File: config.mk
export PLATFORM = asap7
export DESIGN_NAME = sync_health_monitor
export DESIGN_NICKNAME = d
export VERILOG_FILES = /design/src/rtl/sync_health_monitor.sv
export SDC_FILE = /design/constraint.sdc
export NUM_CORES = 1
export LEC_CHECK = 0
export BUFFER_PORTS_ARGS = -buffer_cell BUFx2_ASAP7_75t_R
export CELL_PAD_IN_SITES_DETAIL_PLACEMENT = 1
export CELL_PAD_IN_SITES_GLOBAL_PLACEMENT = 1
export CORE_MARGIN = 1
export CORE_UTILIZATION = 47
export CORNER = BC
export CTS_CLUSTER_DIAMETER = 50
export DETAILED_ROUTE_END_ITERATION = 12
export GPL_TIMING_DRIVEN = 0
export PLACE_DENSITY = 0.91
export SETUP_SLACK_MARGIN = 10.0
export SLEW_MARGIN = 20
export SYNTH_ARGS = -nofsm -noshare
export SYNTH_HDL_FRONTEND = slang
export SYNTH_SLANG_ARGS = --single-unit
File: constraint.sdc
# times in ps, capacitances in fF
create_clock -name clk -period 431 [get_ports clk]
set_input_delay 86.2 -clock clk [delete_from_list [all_inputs] [get_ports clk]]
set_output_delay 86.2 -clock clk [all_outputs]
set_load 1 [all_outputs]
File: src/rtl/sync_health_monitor.sv
// Link-health monitor: per-lock first-lock time, unlock/outage statistics,
// and block_id/frame_in_block continuity checking, all in the RX clock domain.

module sync_lock_track #(
  parameter int CNT_W = 32,
  parameter int ACC_W = 48
) (
  input  logic             clk,
  input  logic             rst,
  input  logic             stat_clr_i,
  input  logic             lock_i,
  input  logic [CNT_W-1:0] cyc_i,
  output logic             seen_o,
  output logic             active_o,
  output logic [CNT_W-1:0] first_o,
  output logic [CNT_W-1:0] unl_o,
  output logic [CNT_W-1:0] last_o,
  output logic [CNT_W-1:0] max_o,
  output logic [ACC_W-1:0] tot_o
);
  logic             lock_q, seen_q, seen_d, act_q, act_d;
  logic [CNT_W-1:0] first_q, first_d, unl_q, unl_d, out_q, out_d;
  logic [CNT_W-1:0] last_q, last_d, max_q, max_d;
  logic [ACC_W-1:0] tot_q, tot_d;
  logic [ACC_W:0]   tot_sum;
  logic             rise, fall;

  always_comb begin
    rise    = lock_i & ~lock_q;
    fall    = ~lock_i & lock_q;
    tot_sum = {1'b0, tot_q} + (ACC_W+1)'(out_q);
    seen_d  = seen_q;
    first_d = first_q;
    unl_d   = unl_q;
    act_d   = act_q;
    out_d   = out_q;
    last_d  = last_q;
    max_d   = max_q;
    tot_d   = tot_q;
    if (rise && !seen_q) begin
      seen_d  = 1'b1;
      first_d = cyc_i;
    end
    // A clear discards any outage in progress, so a coincident rise is not a recovery.
    if (stat_clr_i) begin
      unl_d  = '0;
      act_d  = 1'b0;
      out_d  = '0;
      last_d = '0;
      max_d  = '0;
      tot_d  = '0;
    end else if (act_q) begin
      if (rise) begin
        last_d = out_q;
        max_d  = (out_q > max_q) ? out_q : max_q;
        tot_d  = tot_sum[ACC_W] ? '1 : tot_sum[ACC_W-1:0];
        act_d  = 1'b0;
      end else begin
        out_d = (out_q == '1) ? out_q : out_q + 1'b1;
      end
    end
    if (fall && seen_q) begin
      unl_d = (unl_d == '1) ? unl_d : unl_d + 1'b1;
      act_d = 1'b1;
      out_d = CNT_W'(1);
    end
  end

  always_ff @(posedge clk) begin
    if (rst) begin
      lock_q  <= 1'b0;
      seen_q  <= 1'b0;
      act_q   <= 1'b0;
      first_q <= '0;
      unl_q   <= '0;
      out_q   <= '0;
      last_q  <= '0;
      max_q   <= '0;
      tot_q   <= '0;
    end else begin
      lock_q  <= lock_i;
      seen_q  <= seen_d;
      act_q   <= act_d;
      first_q <= first_d;
      unl_q   <= unl_d;
      out_q   <= out_d;
      last_q  <= last_d;
      max_q   <= max_d;
      tot_q   <= tot_d;
    end
  end

  assign seen_o   = seen_q;
  assign active_o = act_q;
  assign first_o  = first_q;
  assign unl_o    = unl_q;
  assign last_o   = last_q;
  assign max_o    = max_q;
  assign tot_o    = tot_q;
endmodule

module sync_health_monitor #(
  parameter int NUM_LOCKS        = 2,
  parameter int FRAMES_PER_BLOCK = 255,
  parameter int BID_W            = 16,
  parameter int FIB_W            = 16,
  parameter int CNT_W            = 32,
  parameter int ACC_W            = 48,
  parameter int SEQ_LOCK_IDX     = 1,
  parameter int MAX_UNLOCKS      = 10
) (
  input  logic                       clk,
  input  logic                       rst,
  input  logic                       stat_clr,
  input  logic [NUM_LOCKS-1:0]       lock_in,
  input  logic                       frm_valid,
  input  logic [BID_W-1:0]           frm_block_id,
  input  logic [FIB_W-1:0]           frm_index,
  output logic [NUM_LOCKS*CNT_W-1:0] first_lock_cyc,
  output logic [NUM_LOCKS-1:0]       first_lock_seen,
  output logic [NUM_LOCKS*CNT_W-1:0] unlock_cnt,
  output logic [NUM_LOCKS-1:0]       unlock_active,
  output logic [NUM_LOCKS*CNT_W-1:0] rec_last,
  output logic [NUM_LOCKS*CNT_W-1:0] rec_max,
  output logic [NUM_LOCKS*ACC_W-1:0] rec_total,
  output logic                       seq_valid,
  output logic [CNT_W-1:0]           seq_err_cnt,
  output logic                       seq_err,
  output logic                       pass_flag
);
  localparam logic [FIB_W-1:0] FIB_LAST = FIB_W'(FRAMES_PER_BLOCK - 1);
  localparam logic [FIB_W:0]   FIB_LIM  = (FIB_W+1)'(FRAMES_PER_BLOCK);

  logic [CNT_W-1:0] cyc_q;
  logic [NUM_LOCKS-1:0][CNT_W-1:0] first_a, unl_a, last_a, max_a;
  logic [NUM_LOCKS-1:0][ACC_W-1:0] tot_a;

  always_ff @(posedge clk) begin
    if (rst) cyc_q <= '0;
    else     cyc_q <= (cyc_q == '1) ? cyc_q : cyc_q + 1'b1;
  end

  for (genvar i = 0; i < NUM_LOCKS; i++) begin : g_lock
    sync_lock_track #(.CNT_W(CNT_W), .ACC_W(ACC_W)) u_trk (
      .clk(clk), .rst(rst), .stat_clr_i(stat_clr), .lock_i(lock_in[i]), .cyc_i(cyc_q),
      .seen_o(first_lock_seen[i]), .active_o(unlock_active[i]), .first_o(first_a[i]),
      .unl_o(unl_a[i]), .last_o(last_a[i]), .max_o(max_a[i]), .tot_o(tot_a[i])
    );
  end

  assign first_lock_cyc = first_a;
  assign unlock_cnt     = unl_a;
  assign rec_last       = last_a;
  assign rec_max        = max_a;
  assign rec_total      = tot_a;

  logic             vld_q, vld_d, err_q, err_d, mism;
  logic [BID_W-1:0] bid_q, bid_d, exp_bid;
  logic [FIB_W-1:0] fib_q, fib_d, exp_fib;
  logic [CNT_W-1:0] ecnt_q, ecnt_d;

  always_comb begin
    exp_bid = (fib_q == FIB_LAST) ? bid_q + 1'b1 : bid_q;
    exp_fib = (fib_q == FIB_LAST) ? '0 : fib_q + 1'b1;
    mism    = ({1'b0, frm_index} >= FIB_LIM) || (frm_block_id != exp_bid) ||
              (frm_index != exp_fib);
    vld_d   = vld_q;
    bid_d   = bid_q;
    fib_d   = fib_q;
    ecnt_d  = ecnt_q;
    err_d   = 1'b0;
    if (stat_clr) begin
      vld_d  = 1'b0;
      ecnt_d = '0;
    end
    // Loss of the gating lock wins over a coincident frame.
    if (!lock_in[SEQ_LOCK_IDX]) begin
      vld_d = 1'b0;
    end else if (frm_valid) begin
      bid_d = frm_block_id;
      fib_d = frm_index;
      if (vld_d && mism) begin
        err_d  = 1'b1;
        ecnt_d = (ecnt_d == '1) ? ecnt_d : ecnt_d + 1'b1;
      end
      vld_d = 1'b1;
    end
  end

  always_ff @(posedge clk) begin
    if (rst) begin
      vld_q  <= 1'b0;
      err_q  <= 1'b0;
      bid_q  <= '0;
      fib_q  <= '0;
      ecnt_q <= '0;
    end else begin
      vld_q  <= vld_d;
      err_q  <= err_d;
      bid_q  <= bid_d;
      fib_q  <= fib_d;
      ecnt_q <= ecnt_d;
    end
  end

  assign seq_valid   = vld_q;
  assign seq_err     = err_q;
  assign seq_err_cnt = ecnt_q;
  assign pass_flag   = (ecnt_q == '0) && (unl_a[0] <= CNT_W'(MAX_UNLOCKS));
endmodule
## Yosys cells after proc, flatten, opt, wreduce, memory -nomap -nowiden

Index checks and enable logic that the tools add are counted.

- Add/sub/neg operators: 10
- Order comparisons: 4
- Equality and inequality tests: 13
- Multiplexer cells: 36
- Bitwise operators: 13
- Reduce and logical (&&, ||, !) cells: 27

Operators with widths:

| cell | number |
|---|---|
| $mux W32 | 11 |
| $add A32 B1 Y32 const B | 6 |
| $eq A32 B32 Y1 const B | 6 |
| $add A48 B32 Y49 | 2 |
| $mux W48 | 2 |
| $gt A32 B32 Y1 | 2 |
| $add A16 B1 Y16 const B | 2 |
| $le A32 B4 Y1 const B | 1 |
| $logic_not A32 Y1 | 1 |
| $mux W16 | 2 |
| $ne A16 B16 Y1 | 2 |
| $mux W1 | 21 |
| $reduce_and A3 Y1 | 6 |
| $eq A16 B8 Y1 const B | 1 |
| $ge A16 B8 Y1 const B | 1 |
| $ne A3 B3 Y1 const B | 4 |
| $not A1 Y1 | 9 |
| $reduce_or A3 Y1 | 3 |
| $logic_and A1 B1 Y1 | 6 |
| $reduce_and A2 Y1 | 3 |
| $reduce_bool A3 Y1 | 2 |
| $and A1 B1 Y1 | 4 |
| $reduce_or A2 Y1 | 2 |
| $logic_not A1 Y1 | 2 |
| $logic_or A1 B1 Y1 | 2 |

- Register bits: 520
- Input port bits: 38
- Output and inout port bits: 391

## Longest topological paths before layout

Gate-level depths: netlist of run 1.

- Word-level depth: 9
- Depth in mapped cells: 15

## Modules after synthesis

Synthesis of run 1 repeated with hierarchy kept, for this count alone.

- Cell total of the unflattened synthesis: 3865
- Area total of the unflattened synthesis: 480.280 sq um

Modules (own cells, without submodules):

| module | times used | cells an instance | area an instance (sq um) | seq. area each (sq um) |
|---|---|---|---|---|
| sync_lock_track | 2 | 1553 | 192.646 | 61.528 |
| sync_health_monitor | 1 | 759 | 94.989 | 28.577 |

## Worst setup path before layout of run 1

OpenSTA, ideal clock, no wires.

- Path type: input-to-reg
- Start point: input port stat_clr
- End point: register g_lock[1].u_trk.unl_q[28]
- Setup time: 15.0 ps
- Data arrival time: 338.6 ps
- Required time: 416.0 ps
- Path slack: 77.3 ps
- Stages on the path: 11
- Buffers on the path: 1
- Path through: OR5x1 -> OR5x1 -> NOR3x1 -> OR4x1 -> OR2x2 -> BUFx2 -> OR3x1 -> OR4x1 -> OR3x1 -> XNOR2x2 -> AND2x2

- Longest elaborated chain between the ends: 4
- Elaborated cells between the ends (all ways): 5
- Those cells by class: add/sub: 1; eq/ne: 1; mux: 3

Ends and longest elaborated chain:

| item | RTL line | text |
|---|---|---|
| start: declaration | 114 | `input logic stat_clr,` |
| $mux W32 * | 45 | `if (stat_clr_i) begin` |
| $add A32 B1 Y32 / $eq A32 B32 Y1 (equally long branches) | 63 | `unl_d = (unl_d == '1) ? unl_d : unl_d + 1'b1;` |
| $mux W32 | 63 |  |
| $mux W32 * | 62 | `if (fall && seen_q) begin` |
| end signal: assignment | 85 | `unl_q <= unl_d;` |
| end: declaration | 22 | `logic [CNT_W-1:0] first_q, first_d, unl_q, unl_d, out_q, out_d;` |

Every way passes the cells marked *; elsewhere a longest branch is shown, timed or not.
A chain may end at the register's enable or synchronous reset.

## Worst setup path after layout of run 1

- Start point: register g_lock[1].u_trk.out_q[0]
- End point: register g_lock[1].u_trk.tot_q[6]

- Longest elaborated chain between the ends: 2

Ends and longest elaborated chain:

| item | RTL line | text |
|---|---|---|
| start: declaration | 22 |  |
| start signal: assignment | 86 | `out_q <= out_d;` |
| $add A48 B32 Y49 | 31 | `tot_sum = {1'b0, tot_q} + (ACC_W+1)'(out_q);` |
| $mux W48 | 56 | `tot_d = tot_sum[ACC_W] ? '1 : tot_sum[ACC_W-1:0];` |
| end signal: assignment | 89 | `tot_q <= tot_d;` |
| end: declaration | 24 | `logic [ACC_W-1:0] tot_q, tot_d;` |

No other way between the ends.

==> run summary, run 1 <==
DIE AREA = 0.001082 mm²
CP startpoint = g_lock[1].u_trk.out_q[0]$_SDFFE_PP0P_
root buf cell = BUFx8
crit path DAT = 462 ps
RR Endpoint = g_lock[1].u_trk.tot_o[6]$_SDFFE_PP0P_
Area after DPL = 488.1 µm²
IO Count = 429
post-layout min period = 385.6 ps
RSZ-0062 raised after global routing = false
final core occ = 0.5285
clock latency at the later pin of the worst-skew pair = 87 ps
type of origin of the critical path = flop
crit path kind = reg -> reg
Syn Area/Cell = 0.1235 µm²
syn nets = 3673
synthesized area = 448.6 µm²
critical path capture point type = flop
IO buf count = 427
final instance area = 501.6 µm²
Cells on Worst Hold Path = 2
CP Data Required Time = 508 ps
Post-CTS Setup Repair Bufs = 0
final WL = 12740 µm
grt ovf = 0
Post-DP HPWL = 10010 µm
Yosys warning count = 1
CTS clk-pin slew, worst paths = 28 ps
Via density = 8.050
Tot GR Track Use = 0.1355
antenna viol nets, final = 0
Worst VDD drop = 4598 µV
main area contributors after synthesis = DFFHQNx1, OA211x2, XNOR2x2
setup TNS = 0 ps
clk buf depth = 3
first-pass GRT wire length = 18590 µm
sequential element share of the synthesized area = 0.3380
H-tree Lvls = 1
Syn-to-layout area delta = 11.81%
Clock Skew = 14.45 ps
Mapped Cells = 3633
CTS resizes = 0
Netlist cell types = 47
count of final setup violators = 0
final period utilization = 0.8947
Final Hold Viols = 0
Starting Density = 0.4727
status = completed
Slew headroom = 0.7053
P_leak = 356.2 nW
core area = 949.1 µm²
# DRC = 0
hold crit path type = in -> reg
CTS tree = built
Antenna Cells = 0
fraction of layout cells with a size suffix above 1 = 0.4421
final worst setup slack = 45.40 ps
pre-CTS setup slack = 25.99 ps
Worst Max-Slew Pin Slew = 94.31 ps
pwr dens = 7232 mW/mm²
Reg2Reg Setup Slack = 45 ps
CTS Buf Count = 29
chip width = 32.89 µm
Peak Freq = 2593 MHz
Seq cells post-synth = 520
Worst R2R Path Depth = 15
vias in the first global route = 32840
Max Cap Violations = 0
number of core rows = 114
max-slew violations = 0
largest net degree at the start of global routing = 27
crit-path max FO = 10
worst r2r src = g_lock[1].u_trk.out_q[0]$_SDFFE_PP0P_
Die Y = 32.89 µm
area leader, netlist = DFFHQNx1
1st-pass router iterations = 4
nets = 4131
Worst setup endpoint = g_lock[1].u_trk.tot_o[6]$_SDFFE_PP0P_
drt wl/cell = 2.895 µm
gp weighted congestion = 0.6193
DR vias = 35420
CTS Hold Buffers Added = 0
share of the synthesized area in the top cell type = 0.3380
DRT iter0 DRCs = 732
total clock sinks = 520
cell usage in the layout (no fill, tap or decap), drive strengths merged, types with 95 or more instances in the layout:
| cell type | n |
|---|---|
| XNOR2 | 166 |
| OR2 | 146 |
| INV | 534 |
| OR3 | 242 |
| OR4 | 97 |
| AND3 | 112 |
| AND2 | 142 |
| OA211 | 305 |
| DFFHQN | 520 |
| NAND2 | 298 |
| OA21 | 129 |
| BUF | 723 |
| XOR2 | 95 |
worst max-delay path, cell delays in order, from the launching register on:
cell	delay, ps
DFFHQNx1	36
BUFx2	24
OR2x2	21
FAx1	17
INVx1	12
MAJx2	19
MAJx2	23
OA31x2	27
OA222x2	28
AO31x2	22
OA31x2	30
OA21x2	18
BUFx2	22
BUFx2	36
AOI21x1	13
OA211x2	24
metrics by stage:
step | hold slack, ps | std cells | power, mW
finish | 15.93 | 4400 | 3.628
global route | 13.54 | 4400 | 3.691
CTS | 15.46 | 4400 | 3.631
detailed placement | 40.05 | 4346 | 2.199
global placement | 40.03 | 4346 | 2.196
floorplan | 36.99 | 3633 | 2.124
logic make-up (layout without fill, tap and decap cells):
family,Yosys count,in the layout,share of synthesized area
AND/OR/NAND/NOR,1234,1234,0.2513
buffers and inverters,781,1262,0.09396
AO/OA/AOI/OAI,771,771,0.2037
flip-flops,520,520,0.3380
XOR/XNOR,261,261,0.09334
adder cells (fa/ha/maj),66,66,0.01963
synth_stat cells, drive strengths merged:
cell type,n
AND4,31
BUF,255
INV,526
OR5,46
AND5,19
AOI21,70
OA21,129
AO211,3
OAI22,5
OR3,242
AOI22,14
AND3,112
AOI221,8
OAI21,80
NAND3,5
XOR2,95
AO21,59
XNOR2,166
OR2,146
OA221,1
NOR3,7
AO221,22
OA211,305
MAJ,64
AOI211,10
OA31,6
NAND2,298
AO31,5
AO22,32
OA22,12
AND2,142
FA,2
AO32,8
OA222,2
DFFHQN,520
OR4,97
NOR2,89
sequential cells by signal (all words and copies together) (netlist names), 2 cells and up:
name	flops
bid_q	16
cyc_q	32
fib_q	16
g_lock.u_trk.active_o	2
g_lock.u_trk.first_o	64
g_lock.u_trk.last_o	64
g_lock.u_trk.lock_q	2
g_lock.u_trk.max_o	64
g_lock.u_trk.out_q	64
g_lock.u_trk.seen_o	2
g_lock.u_trk.tot_o	96
g_lock.u_trk.unl_o	64
seq_err_cnt	32
final cells by class:
type | instances | area (µm²)
multi-input combinational | 2332 | 254.8
buffer | 255 | 19.14
clock buffer | 41 | 10.99
inverter | 526 | 23.01
sequential | 520 | 151.6
timing repair buffer | 427 | 31.13
fill | 6707 | 447.5
tap | 286 | 8.340
clock inverter | 13 | 2.537
worst min path at each step:
stage / from / end / slack (ps)
2_1_floorplan: seq_err_cnt[31]$_SDFF_PP0_ / seq_err_cnt[31]$_SDFF_PP0_ / 37
3_3_place_gp: g_lock[0].u_trk.tot_o[47]$_SDFFE_PP0P_ / g_lock[0].u_trk.tot_o[47]$_SDFFE_PP0P_ / 40
3_5_place_dp: g_lock[0].u_trk.tot_o[47]$_SDFFE_PP0P_ / g_lock[0].u_trk.tot_o[47]$_SDFFE_PP0P_ / 40
4_1_cts: rst / seq_err_cnt[15]$_SDFF_PP0_ / 15
5_1_grt: lock_in[0] / g_lock[0].u_trk.lock_q$_SDFF_PP0_ / 14
6_report: lock_in[0] / g_lock[0].u_trk.lock_q$_SDFF_PP0_ / 16
metal layers:
metal | GRT usage | wire length, µm | vias to the layer above
M2 | 0.3038 | 4523 | 19630
M7 | 0 | 1 | -
M1 | - | - | 13180
M3 | 0.2890 | 6303 | 2204
M5 | 0.02429 | 365 | 14
M6 | 0 | 13 | 4
M4 | 0.03926 | 1532 | 391
report_power, final:
part	internal [mW]	switching [mW]	total, mW
registers	1.85	0.0169	1.87
clock network	0.757	0.734	1.49
logic	0.119	0.151	0.270
No activity file was read; power rests on OpenSTA's default activity.
==> run 2: changes to the inputs <==
==> constraint.sdc (replaced) <==
# times in ps, capacitances in fF
create_clock -name clk -period 431 [get_ports clk]
set_input_delay 21.55 -clock clk [delete_from_list [all_inputs] [get_ports clk]]
set_output_delay 21.55 -clock clk [all_outputs]
set_load 1 [all_outputs]
==> run 2 against run 1 <==
Core utilization increased by 1.1 points. Count of clock-buffer cells in the layout unchanged. Worst hold slack got worse by 6.4 ps. Routed wire length increased by 5.4%. Combinational power increased by 14%. Setup slack got worse by 11 ps. Largest cell class unchanged.
==> run summary, run 2 (synthesized netlist as in run 1, its figures left out) <==
status = completed
Worst R2R Path Depth = 13
CP startpoint = fib_q[4]$_SDFFE_PP0P_
hold_sp = frm_block_id[12]
net switching power = 917.4 µW
Crit path top cell by count = AND5x1
Tot GR Track Use = 0.1426
Antenna Cells = 0
setup TNS = 0 ps
Clock Skew = 14.06 ps
final WL = 13430 µm
IO Count = 429
Syn-to-layout area delta = 14.15%
Worst Max-Slew Pin Slew = 94.81 ps
largest net degree at the start of global routing = 27
DRT iter0 DRCs = 866
Die Y = 32.89 µm
Via density = 8.057
core area = 949.1 µm²
gp weighted congestion = 0.6193
vias in the first global route = 33940
Worst Hold Path EP = bid_q[12]$_SDFFE_PP0P_
P_leak = 362.9 nW
Filler Cells Inserted = 6830
max-slew violations = 0
Pint = 2.748 mW
leading cell types in the layout, fill and taps excluded = BUFx2, INVx1, DFFHQNx1, OA211x2, NAND2x1
CTS clk-pin slew, worst paths = 15 ps
RSZ-0062 raised after global routing = false
CTS Buf Count = 29
worst r2r src = fib_q[4]$_SDFFE_PP0P_
CTS tree = built
clk buf depth = 3
Peak Freq = 2522 MHz
grt ovf = 0
# DRC = 0
Post-CTS Setup Repair Bufs = 0
RR Endpoint = seq_err_cnt[15]$_SDFF_PP0_
root buf cell = BUFx8
pwr dens = 7158 mW/mm²
clock share of power = 0.407
total power = 3.666 mW
Reg2Reg Setup Slack = 34 ps
final period utilization = 0.9200
crit-path leading delay family = simple AND/OR/NAND/NOR gates
Comb pwr share = 0.084
crit-path max FO = 10
crit path DAT = 467 ps
CP cell instances = BUFx4f > OR4x1 > OR5x1 > BUFx3 > OR3x1 > XNOR2x2 > AND5x1 > AND4x1 > AND4x2 > NOR3x1 > AND5x1 > AOI211x1 > BUFx2
crit path kind = reg -> reg
first-pass GRT wire length = 19490 µm
post-layout min period = 396.5 ps
nets = 4275
1st-pass router iterations = 4
DIE AREA = 0.001082 mm²
Post-DP HPWL = 10010 µm
DR vias = 36610
Starting Density = 0.4727
Slowest cell on crit path = OR5x1
CP Data Required Time = 502 ps
Switching Share = 0.2503
max reg flops = 96
critical path capture point type = flop
chip width = 32.89 µm
CTS resizes = 0
commonest non-fill, non-tap cell in the layout = BUFx2
antenna viol nets, final = 0
Buf+Inv Stages, Crit Path = 3
fraction of layout cells with a size suffix above 1 = 0.4610
H-tree Lvls = 1
Slew headroom = 0.7037
Worst VDD drop = 4600 µV
count of final setup violators = 0
drt wl/cell = 2.955 µm
type of origin of the critical path = flop
hold crit path type = in -> reg
total clock sinks = 520
Cells on Worst Hold Path = 6
Max Cap Violations = 0
clock latency at the later pin of the worst-skew pair = 87 ps
CTS Hold Buffers Added = 143
Flop pwr share = 0.510
critical path's largest stage delay = 41 ps
number of core rows = 114
Final Hold Viols = 0
IO buf count = 427
## run 2: changes by cell type in the layout (fill, tap and decap cells not counted)
cell | before | now
BUFx2 | 676 | 820
## run 2: worst max-delay path by stage
stage | to | cells after the start
final | seq_err_cnt[15]$_SDFF_PP0_ | 13
after global routing | seq_err_cnt[15]$_SDFF_PP0_ | 13
after CTS | g_lock[1].u_trk.tot_o[31]$_SDFFE_PP0P_ | 15
after detailed placement | g_lock[1].u_trk.tot_o[31]$_SDFFE_PP0P_ | 15
after global placement | g_lock[1].u_trk.tot_o[20]$_SDFFE_PP0P_ | 15
after floorplan | seq_err_cnt[14]$_SDFF_PP0_ | 13
## run 2: per-layer routing
metal	routed length, µm	vias up	track usage
M7	0	-	0
M6	9	0	0
M5	418	10	0.02735
M4	1679	433	0.04192
M3	6754	2463	0.3113
M2	4564	20240	0.3091
M1	-	13470	-
## run 2: power by group through the flow
stage                     logic [mW]  clock network (mW)  registers [mW]
after CTS                      0.298                1.49            1.87
after floorplan                0.194                   0            1.93
after global routing           0.315                1.55            1.87
after detailed placement       0.268                   0            1.93
final                          0.307                1.49            1.87
after global placement         0.265                   0            1.93
## run 2: tightest hold or removal path: stages
cell and delay [ps]:
BUFx2 11, BUFx2 12, BUFx2 13, BUFx2 13
OA211x2 21, BUFx2 13
## run 2: area by class of cell
type / instances / area (µm²) / area share
sequential: 520 / 151.6 / 0.2961
clock buffer: 41 / 10.99 / 0.02147
timing repair buffer: 571 / 41.63 / 0.08128
clock inverter: 13 / 2.537 / 0.004954
multi-input combinational: 2332 / 254.8 / 0.4976
inverter: 526 / 23.01 / 0.04493
buffer: 255 / 19.14 / 0.03738
tap: 286 / 8.340 / 0.01629
## run 2: metrics by stage
step	area (µm²)	util	instances	hold slack, ps	setup slack, ps
after floorplan	448.6	-	3633	24.51	79.10
after global placement	488.1	0.5143	4346	40.03	48.36
after detailed placement	488.1	0.5143	4346	40.05	46.82
after CTS	512.0	0.5395	4543	0.6954	46.97
after global routing	512.1	0.5396	4544	4.791	28.35
final	512.1	0.5396	4544	9.503	34.49
==> run 3: changes to the inputs <==
- BUFFER_PORTS_ARGS: -buffer_cell BUFx2_ASAP7_75t_R -> default
- CORE_UTILIZATION: 47 -> 50
- DONT_BUFFER_PORTS: default -> 1
- PLACE_DENSITY: 0.91 -> 0.9
==> run 3 against run 2 <==
Cell area decreased by 5.4%. Worst hold slack lost 5.9 ps. Clock skew fell by 1.7 ps. Die area fell by 5.6%. Critical path depth unchanged. Routed wire length down 1.2%. Clock power is 7% higher. Final cell count shrank 8.9%. Power increased by 2.4%. Combinational power decreased by 7.2%.
==> run summary, run 3 (synthesized netlist as in run 1, its figures left out) <==
Flop pwr share = 0.498
setup TNS = 0 ps
max-slew violations = 0
Comb pwr share = 0.076
Antenna Cells = 0
Clock Skew = 12.37 ps
M4 WL = 1614 µm
clock share of power = 0.426
antenna viol nets, final = 0
Peak Freq = 2535 MHz
clock latency at the later pin of the worst-skew pair = 85 ps
CP Data Required Time = 508 ps
Post-DP HPWL = 9775 µm
Worst R2R Path Depth = 13
type of origin of the critical path = flop
Starting Density = 0.5049
Final Hold Viols = 0
Filler Cells Inserted = 6249
first-pass GRT wire length = 19140 µm
Area after DPL = 456.7 µm²
total clock sinks = 520
final WL = 13260 µm
core area = 888.5 µm²
post-layout min period = 394.5 ps
chip width = 31.95 µm
Cells on Worst Hold Path = 5
Tot GR Track Use = 0.1487
max reg flops = 96
IO Count = 429
vias in the first global route = 31890
Pint = 2.853 mW
final period utilization = 0.9153
net switching power = 901.6 µW
status = completed
final instance area = 484.2 µm²
total power = 3.755 mW
H-tree Lvls = 1
Switching Share = 0.2401
critical path capture point type = flop
clk buf depth = 3
grt ovf = 0
storage element area = 151.6 µm²
number of core rows = 110
crit path DAT = 471 ps
gp weighted congestion = 0.6172
DRT iter0 DRCs = 669
drt wl/cell = 3.203 µm
commonest non-fill, non-tap cell in the layout = INVx1
Via density = 8.526
root buf cell = BUFx8
CTS tree = built
leading cell types in the layout, fill and taps excluded = INVx1, DFFHQNx1, BUFx2, OA211x2, NAND2x1
Slew headroom = 0.7004
M3 Wirelength = 6645 µm
CTS clk-pin slew, worst paths = 15 ps
Post-CTS Setup Repair Bufs = 0
crit path kind = reg -> reg
P_leak = 338.7 nW
1st-pass router iterations = 4
CTS Buf Count = 29
crit-path max FO = 10
M2 wire length = 4468 µm
Worst Max-Slew Pin Slew = 95.88 ps
# DRC = 0
Syn-to-layout area delta = 7.940%
largest net degree at the start of global routing = 26
count of final setup violators = 0
Max Cap Violations = 0
Worst VDD drop = 4533 µV
RSZ-0062 raised after global routing = false
Die Y = 31.95 µm
nets = 3883
hold crit path type = in -> reg
DR vias = 35300
fraction of layout cells with a size suffix above 1 = 0.4061
pwr dens = 7754 mW/mm²
DIE AREA = 0.001021 mm²
area taken by multi-input logic gates = 254.8 µm²
IO buf count = 0
==> run 3: cell count changes in the layout (fill, tap and decap cells not counted), sizes merged <==
cell / change
BUF: -393
CKINVDC: -2
INV: +1
==> run 3: area by class of cell <==
cell class                 count  area share
multi-input combinational   2332      0.5263
sequential                   520      0.3131
inverter                     526     0.04751
buffer                       255     0.03953
timing repair buffer         179     0.02695
clock buffer                  40     0.02589
tap                          276     0.01662
clock inverter                12    0.004095
==> run 3: power by group through the flow <==
stage	registers, mW	logic [mW]	clock network [mW]
after floorplan	1.93	0.194	0
after global placement	1.93	0.233	0
after detailed placement	1.93	0.235	0
after CTS	1.87	0.276	1.60
after global routing	1.87	0.292	1.65
final	1.87	0.285	1.60
==> run 3: worst max-delay path, stage by stage (launching register included) <==
cell,delay [ps]
DFFHQNx1,38
BUFx4f,19
OR4x1,32
OR5x1,41
BUFx3,25
OR3x1,31
XNOR2x2,24
AND5x1,26
AND4x1,24
AND4x2,36
NOR3x1,29
AND5x1,31
AOI211x1,11
BUFx2,15
==> run 3: worst paths after layout <==
| kind | slack, ps | end | start |
|---|---|---|---|
| max | 37 | seq_err_cnt[15]$_SDFF_PP0_ | fib_q[4]$_SDFFE_PP0P_ |
| min | 4 | g_lock[1].u_trk.lock_q$_SDFF_PP0_ | lock_in[1] |
| max reg2reg | 37 | seq_err_cnt[15]$_SDFF_PP0_ | fib_q[4]$_SDFFE_PP0P_ |
| min reg2reg | 39 | g_lock[0].u_trk.tot_o[47]$_SDFFE_PP0P_ | g_lock[0].u_trk.tot_o[47]$_SDFFE_PP0P_ |
==> run 3: repair_timing <==
item | 4_1_cts | 5_1_grt
hold buffers | 179 | 0
hold endpoints to repair | 98 | 0
endpoints found under the setup margin | 0 | 0
resized for setup | 0 | 0
==> run 3: through the flow <==
step / std cells / hold slack, ps / utilization / worst slack, ps
floorplan: 3633 / 24.51 / - / 79.10
global placement: 3909 / 25.67 / 0.5140 / 49.62
detailed placement: 3909 / 25.71 / 0.5140 / 46.49
CTS: 4140 / 0.1204 / 0.5450 / 47.18
global route: 4140 / 0.4300 / 0.5450 / 31.41
finish: 4140 / 3.594 / 0.5450 / 36.50
==> run 3: layer usage <==
metal | global-route usage | part of all wire
M7 | 0 | 0
M6 | 0 | 0.000075
M5 | 0.03491 | 0.040
M4 | 0.04745 | 0.12
M3 | 0.3216 | 0.50
M2 | 0.3158 | 0.34
